--- src/rtl/tape_player.sv ---
// CSW v1 tape player: walks a pulse image in a byte buffer and toggles the EAR
// level at the end of every pulse, timed in sample units derived from ce.
module tape_player #(
   parameter int unsigned CE_PER_SAMPLE = 136
) (
   input  logic        clk_sys,
   input  logic        reset,
   input  logic        ce,
   input  logic        play,
   input  logic        rewind,
   input  logic [19:0] buff_size,
   output logic [19:0] buff_addr,
   output logic        buff_rd,
   input  logic        buff_ready,
   input  logic [7:0]  buff_din,
   output logic        tape_out,
   output logic        active,
   output logic        done
);

   localparam int unsigned DIV_W = (CE_PER_SAMPLE > 1) ? $clog2(CE_PER_SAMPLE) : 1;
   localparam logic [DIV_W-1:0] DIV_LAST = DIV_W'(CE_PER_SAMPLE - 1);

   typedef enum logic [2:0] {
      StIdle,
      StFetch,
      StExt,
      StRun,
      StDone
   } state_t;

   state_t           state;
   logic [DIV_W-1:0] divider;
   logic [31:0]      count;
   logic             pending;
   logic [1:0]       ext_step;
   logic             held;
   logic [7:0]       held_byte;

   logic        fetching;
   logic        timing;
   logic        sample_tick;
   logic        byte_valid;
   logic        pend_eff;
   logic [7:0]  cur_byte;
   logic [19:0] addr_next;
   logic [19:0] addr_after;
   logic [31:0] ext_count;
   logic [31:0] load_src;
   logic [31:0] load_count;

   always_comb begin
      fetching    = (state == StFetch) || (state == StExt);
      timing      = fetching || (state == StRun);
      sample_tick = play && ce && timing && (divider == DIV_LAST);
      // A byte is consumed either straight off the bus or from the pause buffer.
      byte_valid  = play && fetching && (held || (buff_rd && buff_ready));
      cur_byte    = held ? held_byte : buff_din;
      addr_next   = buff_addr + 20'd1;
      addr_after  = held ? buff_addr : addr_next;
      ext_count   = count | ({24'd0, cur_byte} << {ext_step, 3'b000});
      load_src    = (state == StFetch) ? {24'd0, cur_byte} : ext_count;
      pend_eff    = pending || sample_tick;
      if (!pend_eff) begin
         load_count = load_src;
      end else if (load_src > 32'd1) begin
         load_count = load_src - 32'd1;
      end else begin
         load_count = 32'd1;
      end
   end

   always_ff @(posedge clk_sys or posedge reset) begin
      if (reset) begin
         state     <= StIdle;
         buff_addr <= '0;
         buff_rd   <= 1'b0;
         tape_out  <= 1'b0;
         active    <= 1'b0;
         done      <= 1'b0;
         divider   <= '0;
         count     <= '0;
         pending   <= 1'b0;
         ext_step  <= '0;
         held      <= 1'b0;
         held_byte <= '0;
      end else if (rewind) begin
         state     <= StIdle;
         buff_addr <= '0;
         buff_rd   <= 1'b0;
         tape_out  <= 1'b0;
         active    <= 1'b0;
         done      <= 1'b0;
         divider   <= '0;
         count     <= '0;
         pending   <= 1'b0;
         ext_step  <= '0;
         held      <= 1'b0;
      end else begin
         if (play && ce && timing) begin
            divider <= (divider == DIV_LAST) ? '0 : divider + 1'b1;
         end
         if (sample_tick && fetching) begin
            pending <= 1'b1;
         end
         // A read that lands while paused is parked until play returns.
         if (!play && fetching && buff_rd && buff_ready) begin
            held      <= 1'b1;
            held_byte <= buff_din;
            buff_rd   <= 1'b0;
            buff_addr <= addr_next;
         end
         if (byte_valid) begin
            held      <= 1'b0;
            buff_rd   <= 1'b0;
            buff_addr <= addr_after;
         end

         case (state)
            StIdle: begin
               if (play) begin
                  if (buff_size == '0) begin
                     state <= StDone;
                     done  <= 1'b1;
                  end else begin
                     state     <= StFetch;
                     active    <= 1'b1;
                     buff_addr <= '0;
                     buff_rd   <= 1'b1;
                  end
               end
            end
            StFetch: begin
               if (byte_valid) begin
                  if (cur_byte != 8'd0) begin
                     count   <= load_count;
                     pending <= 1'b0;
                     state   <= StRun;
                  end else begin
                     count    <= '0;
                     ext_step <= '0;
                     if (addr_after < buff_size) begin
                        state   <= StExt;
                        buff_rd <= 1'b1;
                     end else begin
                        state  <= StDone;
                        active <= 1'b0;
                        done   <= 1'b1;
                     end
                  end
               end
            end
            StExt: begin
               if (byte_valid) begin
                  if (ext_step != 2'd3) begin
                     count    <= ext_count;
                     ext_step <= ext_step + 2'd1;
                     if (addr_after < buff_size) begin
                        buff_rd <= 1'b1;
                     end else begin
                        state  <= StDone;
                        active <= 1'b0;
                        done   <= 1'b1;
                     end
                  end else if (ext_count == '0) begin
                     // Zero-length pulse: no edge, and the pending tick carries over.
                     if (addr_after < buff_size) begin
                        state   <= StFetch;
                        buff_rd <= 1'b1;
                     end else begin
                        state  <= StDone;
                        active <= 1'b0;
                        done   <= 1'b1;
                     end
                  end else begin
                     count   <= load_count;
                     pending <= 1'b0;
                     state   <= StRun;
                  end
               end
            end
            StRun: begin
               if (sample_tick) begin
                  count <= count - 32'd1;
                  if (count == 32'd1) begin
                     tape_out <= ~tape_out;
                     if (buff_addr < buff_size) begin
                        state   <= StFetch;
                        buff_rd <= 1'b1;
                     end else begin
                        state  <= StDone;
                        active <= 1'b0;
                        done   <= 1'b1;
                     end
                  end
               end
            end
            default: begin
            end
         endcase
      end
   end

endmodule

--- config.mk ---
export PLATFORM = ihp-sg13g2
export DESIGN_NAME = tape_player
export DESIGN_NICKNAME = d
export VERILOG_FILES = /design/src/rtl/tape_player.sv
export SDC_FILE = /design/constraint.sdc
export NUM_CORES = 1
export LEC_CHECK = 0
export ABC_AREA = 1
export ABC_CLOCK_PERIOD_IN_PS = 2200
export BUFFER_PORTS_ARGS = -buffer_cell sg13g2_buf_2
export CAP_MARGIN = 20
export CORE_MARGIN = 20
export CORE_UTILIZATION = 55
export CTS_CLUSTER_SIZE = 7
export DETAILED_ROUTE_END_ITERATION = 10
export HOLD_SLACK_MARGIN = 0.02
export PLACE_DENSITY_LB_ADDON = 0.12
export SYNTH_ARGS = -nofsm -noshare
export SYNTH_HDL_FRONTEND = slang
export SYNTH_SLANG_ARGS = --single-unit
--- constraint.sdc ---
create_clock -name clk_sys -period 2.2 [get_ports clk_sys]
set_input_delay 0.33 -clock clk_sys [delete_from_list [all_inputs] [get_ports clk_sys]]
set_output_delay 0.33 -clock clk_sys [all_outputs]
set_load 0.05 [all_outputs]
== Word-level counts from Yosys, hierarchy flattened ==
Index checks and enable logic that the tools add are counted.
Word-level totals
  register bits: 79
  input bits: 34
  output and inout bits: 24
  word-level logic and storage cells: 176
Operators by class
  add/subtract/negate cells: 5
  $lt $le $gt $ge: 3
  equality and inequality tests: 19
  shift operators: 1
  multiplexer cells: 99
  bitwise logic cells: 3
  reduce and logical (&&, ||, !) cells: 34
Operator list (number)
  two-way mux 32 bit: 10
  two-way mux 20 bit: 7
  one-hot mux 32 bit (3 select lines): 1
  subtractor 32 x 1 -> 32 bit (second input constant): 2
  two-way mux 1 bit: 52
  two-way mux 3 bit: 14
  < comparator 20 bit: 2
  == test 32 x 1 -> 1 bit (second input constant): 1
  greater-than comparator 32 x 1 -> 1 bit (second input constant): 1
  logical NOT 32 bit: 1
  two-way mux 8 bit: 4
  OR 32 bit: 1
  left shift 8 x 5 -> 32 bit: 1
  != test 3 bit (second input constant): 8
  adder 20 x 1 -> 20 bit (second input constant): 1
  logical NOT 20 bit: 1
  AND reduction 10 bit: 2
  one-hot mux 1 bit (4 select lines): 3
  one-hot mux 3 bit (4 select lines): 1
  logical AND 1 bit: 10
  two-way mux 2 bit: 5
  AND reduction 5 bit: 2
  adder 8 x 1 -> 8 bit (second input constant): 1
  == test 8 bit (second input constant): 1
  other kinds (21): 32

== Logic depth before layout (Yosys ltp) ==
Gate-level depths: netlist (run 1).
  depth in word-level cells: 13
  mapped depth: 33
  gate-level depth less buffers: 32

== Least setup slack after synthesis (run 1) ==
Ideal clock, no wire load.
  path kind: register to register
  from: register buff_addr[2]
  to: register state[2]
  setup time: 0.117 ns
  arrival: 2.471 ns
  required time: 2.083 ns
  setup slack: -0.388 ns
  cell stages (with the launch flop): 26
  buffers on the path: 1
  period minus slack after synthesis: 2.588 ns
  cells stage by stage: dfrbpq_1 -> buf_8 -> nand3_1 -> nor2_2 -> nand4_1 -> inv_2 -> nand2_2 -> nor2_2 -> nand3_1 -> nor2_2 -> nand2_2 -> nor2_2 -> nand3_1 -> nor2_2 -> nand3_1 -> xnor2_1 -> nand2_2 -> o21ai_1 -> a22oi_1 -> nand2_2 -> nand2_2 -> nand2_2 -> nand2_2 -> nor2b_1 -> nand2_1 -> nand2_1
On the way
  cells in the longest elaborated chain, start to end: 9
Ends and longest elaborated chain
  from (decl): line 12  | output logic [19:0] buff_addr,
  from (signal assigned): line 111  | buff_addr <= addr_next;
  from (signal assigned): line 116  | buff_addr <= addr_after;
  adder 20 x 1 -> 20 bit: line 59  | addr_next = buff_addr + 20'd1;
  two-way mux 20 bit: line 60  | addr_after = held ? buff_addr : addr_next;
  < comparator 20 bit: line 142, 158, 167
  two-way mux 3 bit: line 167  | if (addr_after < buff_size) begin
  two-way mux 3 bit: line 165  | end else if (ext_count == '0) begin
  two-way mux 3 bit: line 155  | if (ext_step != 2'd3) begin
  two-way mux 3 bit: line 154  | if (byte_valid) begin
  one-hot mux 3 bit (4 select lines): line 119  | case (state)
  two-way mux 3 bit: line 87  | end else if (rewind) begin
  to (signal assigned): line 88  | state <= StIdle;
  to (signal assigned): line 123  | state <= StDone;
  to (signal assigned): line 161  | state <= StDone;
  to (decl): line 32  | state_t state;
Several ways; a longest one is shown, not always the timed one. The select of a mux whose other input is x is not followed.
A chain may end at the register's enable or synchronous reset.

== Final worst setup path (run 1) ==
  from: register count[0]
  to: register count[31]
On the way
  cells in the longest elaborated chain, start to end: 10
Ends and longest elaborated chain
  from (decl): line 34  | logic [31:0] count;
  from (signal assigned): line 136  | count <= load_count;
  from (signal assigned): line 156  | count <= ext_count;
  from (signal assigned): line 176  | count <= load_count;
  OR 32 bit: line 61  | ext_count = count | ({24'd0, cur_byte} << {ext_step, 3'b000});
  two-way mux 32 bit: line 62  | load_src = (state == StFetch) ? {24'd0, cur_byte} : ext_count;
  subtractor 32 x 1 -> 32 bit or greater-than comparator 32 x 1 -> 1 bit (tied branches): line 67, 66
  two-way mux 32 bit: line 66  | end else if (load_src > 32'd1) begin
  two-way mux 32 bit: line 64  | if (!pend_eff) begin
  two-way mux 32 bit: line 165
  two-way mux 32 bit: line 155
  two-way mux 32 bit: line 154
  one-hot mux 32 bit (3 select lines): line 119
  two-way mux 32 bit: line 87
Several ways; a longest one is shown, not always the timed one. The select of a mux whose other input is x is not followed.

==> run_results.csv, run 1 <==
group,metric,value,unit
outcome,outcome,"finished, violations left",
outcome,violations,"max-fanout violations, negative setup slack",
drt,dr.first_iter.drc_count,1196,
clock_network,root_buffer,"buf_8",
die,num_rows,41,
die,start_util,0.5685,
timing,drv_fanout,1,
timing,finalHoldViolCount,0,
synthesis,synth_area_leaders,"dfrbpq_1, nand2_1, o21ai_1",
final_layout,drive_above_1_share,0.1665,
drt,routedWlPerCell,26.03,µm
drt,drt.antenna.violating_nets,0,
die,boundaryPins,58,
final_layout,final_cells,1772,
critical_path,cp.buffers_inverters,7,
drt,firstDrtPassIters,5,
placed_design,finalWeightedCongestion,0.5966,
clock_network,cts_tree,"built",
synthesis,netlist_top_cells_count,"nand2_1, inv_1, o21ai_1",
timing,post-route-period-util,1.204,
critical_path,cp_data_arrival_time,2.84,ns
synthesis,yosysSeqAreaShare,0.2757,
critical_path,worst_setup_path_end_kind,"flop",
drt,remaining_drc_errors,0,
drt,wl,46.13,mm
global_route,grt-ovfl-total,0,
global_route,grt_max_degree,17,
synthesis,post_synth.cell_area_avg,11.06,µm²
final_layout,syn_to_final_growth,38.30,%
synthesis,syn-num-nets,1304,
clock_network,clock_path_buffers,2,
die,tap_cells,0,
final_layout,antenna_cells,0,
final_layout,final_util,0.7863,
timing,post-route-min-period,2.649,ns
timing,setup_ws,-0.4493,ns
critical_path,startpoint_type,"flop",
global_route,grt_usage,0.1459,
clock_network,cts_sinks,79,
global_route,grt_pass1_wl,67.23,mm
timing,max-slew-margin-rel,0.8519,
die,die_w,199.8,µm
synthesis,synth_ff_type,"dfrbpq_1",
clock_network,clk_pin_slew_worst_paths,0.03,ns
die,die_h,199.8,µm
power,powerDensity,473.9,nW/µm²
timing,hold_slack,0.2225,ns
synthesis,yosysWarningCount,1,
placed_design,pre_cts_ws,-0.2253,ns
timing,rsz0062_at_grt,"yes",
clock_network,clk_latency,0.31,ns
critical_path,path_common_cell,"nor2_2",
placed_design,place_inst,1595,
clock_network,cts_max_level,4,
critical_path,critPathMaxStageDelay,0.19,ns
critical_path,critPathKind,"reg -> reg",
timing,slew_viol_final,0,
drt,post_drt_via_cell_ratio,6.386,
clock_network,cts-buffers-inserted,17,
global_route,antenna_found_initial,0,
synthesis,ys_ff_latch,79,
synthesis,yosys.area.top_type_share,0.2757,
critical_path,worstPathMaxFanout,2,
power,ir_worst_vdd,21.47,mV
critical_path,cp_data_required_time,2.39,ns
timing,worstMarginPinSlew,0.3714,ns
critical_path,crit_family,"simple AND/OR/NAND/NOR gates",
die,core_region_area,24700,µm²
placed_design,hpwl,31.69,mm
critical_path,slowest_stage,"dfrbpq_2",
synthesis,synth.most_common_cell,"nand2_1",
synthesis,syn-cell-area,14040,µm²
placed_design,numPortBuffers,57,
job,max_cap_viol_count,0,
synthesis,synth_top_area_cell,"dfrbpq_1",
timing,setup_viol,38,
global_route,grt_pass1_vias,10450,
final_layout,nets,1807,
die,die_area,39910,µm²
worst_hold_path,hold_path.class,"in -> reg",
drt,vias,11320,
synthesis,syn_inst,1270,
timing,fmax,0.3775,GHz
timing,finClkSkew,0.007046,ns
power,p_leak,474.6,nW
synthesis,synth_cell_types,33,
==> what timing repair did <==
item,in CTS,in global routing
gates resized for setup,22,133
endpoints found under the setup margin,38,39
pin swaps,23,64
setup buffers,158,56
gates cloned,0,0
endpoints found under the hold margin,0,0
hold buffers,0,0
==> metal layers <==
layer	GRT usage	wire length, µm	vias to the layer above	share of wire
Metal1	-	-	5296	-
Metal2	0.3490	19470	4930	0.42
Metal3	0.2210	18530	1016	0.40
Metal4	0.03034	7714	74	0.17
Metal5	0.0007064	417	-	0.0090
==> worst register-to-register path: cells and delay by family (launching register included) <==
family | cells | stage delay [ns]
simple gates | 21 | 1.76
buf+inv | 7 | 0.42
flops | 1 | 0.19
compound gates | 2 | 0.16
==> cell families after synthesis <==
family,count (synthesis),share of synthesized area
AO/OA/AOI/OAI,371,0.2529
XOR/XNOR,34,0.03515
buffers and inverters,238,0.1092
flip-flops,79,0.2757
multiplexers,2,0.002585
AND/OR/NAND/NOR,546,0.3245
==> cell usage in the layout (no fill, tap or decap), types with 3 or more instances in the layout <==
master,n
dfrbpq_2,8
nor2b_1,15
xnor2_1,30
nor4_1,17
a21oi_2,26
a21o_1,16
nor3_1,22
o21ai_1,150
nand2_2,41
buf_1,415
nor2_2,40
a21oi_1,125
nand3b_1,3
a221oi_1,4
buf_16,25
nand3_1,54
xor2_1,4
inv_4,5
buf_8,17
and3_1,3
a22oi_1,50
and2_1,4
nand2_1,182
inv_1,158
nand4_1,17
buf_4,8
inv_2,13
buf_2,98
nand2b_1,22
or2_1,3
nor3_2,7
nor2_1,110
dfrbpq_1,71
==> flip-flops by register name, indices dropped and copies added (netlist names) <==
register   cells
active         1
buff_addr     20
buff_rd        1
count         32
divider        8
done           1
ext_step       2
held           1
held_byte      8
pending        1
state          3
tape_out       1
==> report_power, final <==
group	switching, mW	internal, mW
clock	0.490	1.09
sequential	0.212	2.49
combinational	3.01	1.91
total	3.71	5.49
==> final cells by class <==
cell class	instances	area, µm²
timing repair buffer	546	4803
fill	1091	5278
clock buffer	17	749.3
multi-input combinational	953	8956
clock inverter	1	5.443
sequential	79	3885
inverter	176	1022
==> final timing paths <==
path | startpoint | endpoint | slack [ns] | cells past startpoint
hold reg to reg | active$_DFFE_PP0P_ | active$_DFFE_PP0P_ | 0.29 | 2
min in group asynchronous | reset | count[8]$_DFFE_PP0P_ | 0.38 | 2
setup reg to reg | count[0]$_DFFE_PP0P_ | count[31]$_DFFE_PP0P_ | -0.45 | 30
max in group asynchronous | reset | count[23]$_DFFE_PP0P_ | 1.19 | 4
setup / recovery | count[0]$_DFFE_PP0P_ | count[31]$_DFFE_PP0P_ | -0.45 | 30
hold / removal | rewind | done$_DFFE_PP0P_ | 0.22 | 2
==> through the flow <==
step | cell area [µm²] | power, mW | setup TNS, ns
floorplan | 14080 | 4.983 | -2.469
global placement | 16600 | 6.521 | -4.276
detailed placement | 16600 | 6.560 | -5.499
CTS | 18570 | 8.444 | -2.080
global route | 19420 | 9.647 | -14.96
finish | 19420 | 9.203 | -10.39
No activity file was read; power rests on OpenSTA's default activity.
==> run 2, diff against run 1 <==
==> constraint.sdc (replaced) <==
create_clock -name clk_sys -period 2.2 [get_ports clk_sys]
set_input_delay 0.44 -clock clk_sys [delete_from_list [all_inputs] [get_ports clk_sys]]
set_output_delay 0.44 -clock clk_sys [all_outputs]
set_load 0.05 [all_outputs]
==> run 2 against run 1 <==
Net effect:
- the flow still finishes with violations (max-fanout violations, negative setup slack)
- critical path type unchanged
- non-clock buffer count is 38 lower
- fmax is 0.80% higher
- power is 3.2% lower
- sequential share of layout area is 0.56 points higher
- final area is 2.8% lower
- hold slack better by 0.052 ns
- count of clock-buffer cells in the layout stayed put
- critical endpoint unchanged
==> run_results.csv, run 2 (synthesis gave the netlist of run 1 again) <==
group,metric,value,unit
outcome,outcome,"finished, violations left",
outcome,violations,"max-fanout violations, negative setup slack",
final_layout,nets,1769,
timing,setup_viol,38,
timing,worstMarginPinSlew,0.3892,ns
die,die_area,39910,µm²
final_layout,top_register,"count",
die,die_w,199.8,µm
timing,post-route-period-util,1.195,
global_route,grt_pass1_vias,10290,
final_layout,drive_above_1_share,0.1684,
critical_path,cp_data_required_time,2.39,ns
timing,setup_ws,-0.4283,ns
critical_path,critPathMaxStageDelay,0.19,ns
clock_network,clk_latency,0.30,ns
clock_network,cts_max_level,4,
die,num_rows,41,
drt,firstDrtPassIters,5,
final_layout,syn_to_final_growth,34.37,%
global_route,grt_max_degree,17,
drt,drt.antenna.violating_nets,0,
drt,routedWlPerCell,25.31,µm
power,ir_worst_vdd,13.89,mV
timing,slew_viol_final,0,
clock_network,cts_tree,"built",
drt,wl,43.88,mm
critical_path,r2r_slack,-0.43,ns
die,die_h,199.8,µm
power,p_leak,483.2,nW
timing,max-slew-margin-rel,0.8448,
die,core_region_area,24700,µm²
job,max_cap_viol_count,0,
critical_path,path_common_cell,"nor2_2",
placed_design,hpwl,31.86,mm
critical_path,worstPathMaxFanout,2,
critical_path,critPathKind,"reg -> reg",
timing,post-route-min-period,2.628,ns
die,tap_cells,0,
timing,drv_fanout,1,
die,boundaryPins,58,
placed_design,numPortBuffers,57,
clock_network,cts_sinks,79,
timing,finClkSkew,0.008554,ns
final_layout,final_cells,1734,
critical_path,worst_setup_path_end_kind,"flop",
final_layout,largest_reg_flops,32,
drt,vias,11070,
final_layout,final_cell_mix,"buf_1, nand2_1, inv_1",
timing,finalHoldViolCount,0,
clock_network,cts-buffers-inserted,17,
placed_design,finalWeightedCongestion,0.6310,
final_layout,final_common_cell,"buf_1",
worst_hold_path,hold_path.class,"reg -> reg",
clock_network,cts_hold_buffers,0,
global_route,grt_pass1_wl,65.51,mm
global_route,grt-ovfl-total,0,
drt,dr.first_iter.drc_count,1081,
placed_design,pre_cts_ws,-0.2946,ns
critical_path,startpoint_type,"flop",
clock_network,root_buffer,"buf_8",
global_route,grt_usage,0.1415,
critical_path,cp.buffers_inverters,8,
placed_design,place_inst,1593,
power,powerDensity,471.9,nW/µm²
final_layout,antenna_cells,0,
critical_path,cp_data_arrival_time,2.81,ns
global_route,antenna_found_initial,0,
die,start_util,0.5685,
drt,post_drt_via_cell_ratio,6.382,
timing,rsz0062_at_grt,"yes",
critical_path,crit_family,"simple AND/OR/NAND/NOR gates",
final_layout,biggestRegsByFlops,"count: 32 flops, buff_addr: 20 flops",
clock_network,clock_path_buffers,2,
drt,remaining_drc_errors,0,
timing,fmax,0.3805,GHz
critical_path,slowest_stage,"dfrbpq_2",
clock_network,clk_pin_slew_worst_paths,0.03,ns
[run 2: routing by layer]
metal / global-route usage / vias to the layer above / wire length [µm]
Metal3: 0.2157 / 830 / 18230
Metal1: - / 5213 / -
Metal2: 0.3465 / 4969 / 19660
Metal4: 0.02071 / 54 / 5723
Metal5: 0 / - / 275
[run 2: what timing repair did]
action	CTS	global route
pin swaps	31	77
resized for setup	30	111
endpoints found under the setup margin	50	57
gates cloned	0	0
setup buffers	114	56
[run 2: path summary, 6_finish.rpt]
check,end,start,cells after the start
setup / recovery,count[31]$_DFFE_PP0P_,count[0]$_DFFE_PP0P_,31
hold / removal,done$_DFFE_PP0P_,done$_DFFE_PP0P_,2
setup reg to reg,count[31]$_DFFE_PP0P_,count[0]$_DFFE_PP0P_,31
hold reg to reg,done$_DFFE_PP0P_,done$_DFFE_PP0P_,2
max in group asynchronous,buff_addr[11]$_DFF_PP0_,reset,4
min in group asynchronous,count[20]$_DFFE_PP0P_,reset,2
[run 2: worst reg2reg max path: cells and delay by family (launching register included)]
kind	cells	stage delay (ns)
AO/OA/AOI/OAI	2	0.18
buffers and inverters	8	0.46
flip-flops	1	0.19
AND/OR/NAND/NOR	21	1.71
[run 2: layout make-up]
type                       instances  area, µm²
multi-input combinational        953       8932
fill                            1204       5830
clock inverter                     1      5.443
clock buffer                      17      749.3
inverter                         176       1016
sequential                        79       3879
timing repair buffer             508       4286
[run 2: stage by stage]
stage	setup TNS, ns	instance area (µm²)	hold WS (ns)	utilization	power (mW)
global route	-14.25	18870	0.2873	0.7640	9.327
global placement	-6.211	16500	0.2738	0.6682	6.437
detailed placement	-8.464	16510	0.2753	0.6685	6.495
CTS	-1.252	18230	0.2831	0.7381	8.294
finish	-7.743	18870	0.2742	0.7640	8.905
floorplan	-3.097	14090	0.2680	-	4.988
[run 2: power breakdown]
group / internal [mW] / switching (mW) / total, mW
sequential: 2.49 / 0.212 / 2.70
clock: 1.09 / 0.493 / 1.58
combinational: 1.73 / 2.89 / 4.62
==> run 3, diff against run 2 <==
--- a/config.mk
+++ b/config.mk
@@ -15,6 +15,7 @@
 export DETAILED_ROUTE_END_ITERATION = 10
 export HOLD_SLACK_MARGIN = 0.02
 export PLACE_DENSITY_LB_ADDON = 0.12
+export SKIP_CTS_REPAIR_TIMING = 1
 export SYNTH_ARGS = -nofsm -noshare
 export SYNTH_HDL_FRONTEND = slang
 export SYNTH_SLANG_ARGS = --single-unit
==> run 3 against run 2 <==
Net effect:
- highest routed layer unchanged
- fmax up 6.0%
- hold slack about the same
- final cell count down 4.0%
- the run still ends with max-fanout violations, negative setup slack unresolved
- die area unchanged
- first-iteration DRC count down 27%
- largest cell class unchanged
- register-to-register slack better by 0.15 ns
- combinational power down 6.5%
- worst setup slack better by 0.15 ns
- non-clock buffer count down 69
- clock power about the same
- sequential power about the same
- clock skew about the same
==> run_results.csv, run 3 (synthesis gave the netlist of run 1 again) <==
group,metric,value,unit
outcome,outcome,"finished, violations left",
outcome,violations,"max-fanout violations, negative setup slack",
timing,rsz0062_at_grt,"yes",
drt,dr.first_iter.drc_count,792,
clock_network,cts_max_level,4,
drt,drt.antenna.violating_nets,0,
power,p_seq_frac,0.313,
timing,slew_viol_final,0,
critical_path,crit_family,"simple AND/OR/NAND/NOR gates",
clock_network,clk_latency,0.30,ns
critical_path,path_common_cell,"nor2_2",
power,p_sw_frac,0.3947,
power,p_int,5.193,mW
final_layout,final_cell_mix,"buf_1, nand2_1, inv_1",
die,core_region_area,24700,µm²
final_layout,drive_above_1_share,0.1604,
critical_path,cp_data_arrival_time,2.67,ns
clock_network,clk_pin_slew_worst_paths,0.03,ns
timing,finClkSkew,0.008976,ns
clock_network,cts_sinks,79,
global_route,grt_pass1_wl,60.70,mm
global_route,grt-ovfl-total,0,
critical_path,critPathKind,"reg -> reg",
global_route,grt_usage,0.1307,
timing,fin_setup_tns,-3.903,ns
timing,setup_ws,-0.2805,ns
final_layout,nets,1700,
power,clkPwrFrac,0.183,
power,power.total,8.580,mW
global_route,grt_max_degree,17,
die,num_rows,41,
worst_hold_path,hold_path.class,"reg -> reg",
placed_design,hpwl,31.86,mm
die,die_area,39910,µm²
critical_path,slowest_stage,"dfrbpq_2",
power,powerDensity,470.8,nW/µm²
final_layout,final_common_cell,"buf_1",
timing,worstMarginPinSlew,0.3622,ns
drt,routedWlPerCell,24.08,µm
job,max_cap_viol_count,0,
final_layout,top_register,"count",
clock_network,cts_tree,"built",
drt,firstDrtPassIters,5,
timing,fmax,0.4031,GHz
critical_path,worstPathMaxFanout,2,
die,start_util,0.5685,
critical_path,worst_setup_path_end_kind,"flop",
power,p_sw,3.386,mW
final_layout,biggestRegsByFlops,"count: 32 flops, buff_addr: 20 flops",
power,ir_worst_vdd,13.61,mV
die,tap_cells,0,
timing,max-slew-margin-rel,0.8556,
placed_design,finalWeightedCongestion,0.6310,
drt,wl,40.09,mm
timing,post-route-min-period,2.480,ns
final_layout,multi_input_area,8921,µm²
timing,post-route-period-util,1.127,
final_layout,syn_to_final_growth,29.77,%
power,p_leak,502.9,nW
critical_path,cp_data_required_time,2.39,ns
timing,setup_viol,36,
final_layout,largest_reg_flops,32,
placed_design,numPortBuffers,57,
die,die_w,199.8,µm
clock_network,clock_path_buffers,2,
final_layout,antenna_cells,0,
global_route,grt_pass1_vias,9654,
drt,remaining_drc_errors,0,
drt,vias,10340,
global_route,antenna_found_initial,0,
die,die_h,199.8,µm
critical_path,startpoint_type,"flop",
final_layout,register_area,3874,µm²
power,combPwrFrac,0.504,
critical_path,critPathMaxStageDelay,0.19,ns
drt,post_drt_via_cell_ratio,6.208,
final_layout,nFillCells,1288,
die,boundaryPins,58,
timing,drv_fanout,1,
critical_path,cp.buffers_inverters,6,
clock_network,root_buffer,"buf_8",
timing,finalHoldViolCount,0,
clock_network,cts-buffers-inserted,17,
-- run 3: changes by cell type in the layout (fill, tap and decap cells not counted), moves of 2 or more --
cell and change:
buf_1 -51, buf_2 -12, buf_8 -4, dfrbpq_1 +3
dfrbpq_2 -3, nand2_1 +7, nand2_2 -7, nor2_1 -2
nor2_2 +2
-- run 3: worst paths after layout --
path / start / to / slack, ns / cells after the start
setup / recovery: count[0]$_DFFE_PP0P_ / count[31]$_DFFE_PP0P_ / -0.28 / 29
hold / removal: done$_DFFE_PP0P_ / done$_DFFE_PP0P_ / 0.27 / 2
setup reg to reg: count[0]$_DFFE_PP0P_ / count[31]$_DFFE_PP0P_ / -0.28 / 29
hold reg to reg: done$_DFFE_PP0P_ / done$_DFFE_PP0P_ / 0.27 / 2
max in group asynchronous: reset / state[1]$_DFFE_PP0P_ / 1.15 / 4
min in group asynchronous: reset / count[20]$_DFFE_PP0P_ / 0.53 / 2
-- run 3: cell type report --
cell class / count / share of cell area
inverter: 176 / 0.05596
clock buffer: 17 / 0.04112
timing repair buffer: 439 / 0.2004
sequential: 79 / 0.2126
multi-input combinational: 953 / 0.4896
clock inverter: 1 / 0.0002987
-- run 3: per-stage QoR --
stage	area, µm²	hold WS, ns	worst slack [ns]	utilization	instances
after global placement	16500	0.2738	-0.2223	0.6682	1592
after detailed placement	16510	0.2753	-0.2946	0.6685	1593
after global routing	18220	0.2874	-0.4421	0.7378	1665
after floorplan	14090	0.2680	-0.3883	-	1270
final	18220	0.2742	-0.2805	0.7378	1665
after CTS	17270	0.2831	-0.2363	0.6991	1611
-- run 3: worst min-delay path, cell delays in order (launching register included) --
cell and delay (ns):
dfrbpq_1 0.18, a21oi_2 0.04, nor2_1 0.03
-- run 3: metal layers --
layer / global-route usage / vias to the layer above / wire [µm]
Metal4: 0.007276 / 23 / 3990
Metal2: 0.3196 / 4594 / 18380
Metal5: 0 / - / 142
Metal1: - / 5069 / -
Metal3: 0.2088 / 650 / 17570
-- run 3: power groups by stage --
| stage | Clock, mW | Combinational [mW] | Sequential, mW |
|---|---|---|---|
| after floorplan | 0 | 2.28 | 2.71 |
| after global placement | 0 | 3.76 | 2.68 |
| after detailed placement | 0 | 3.81 | 2.69 |
| after CTS | 1.58 | 3.83 | 2.67 |
| after global routing | 1.64 | 4.67 | 2.71 |
| final | 1.57 | 4.32 | 2.69 |
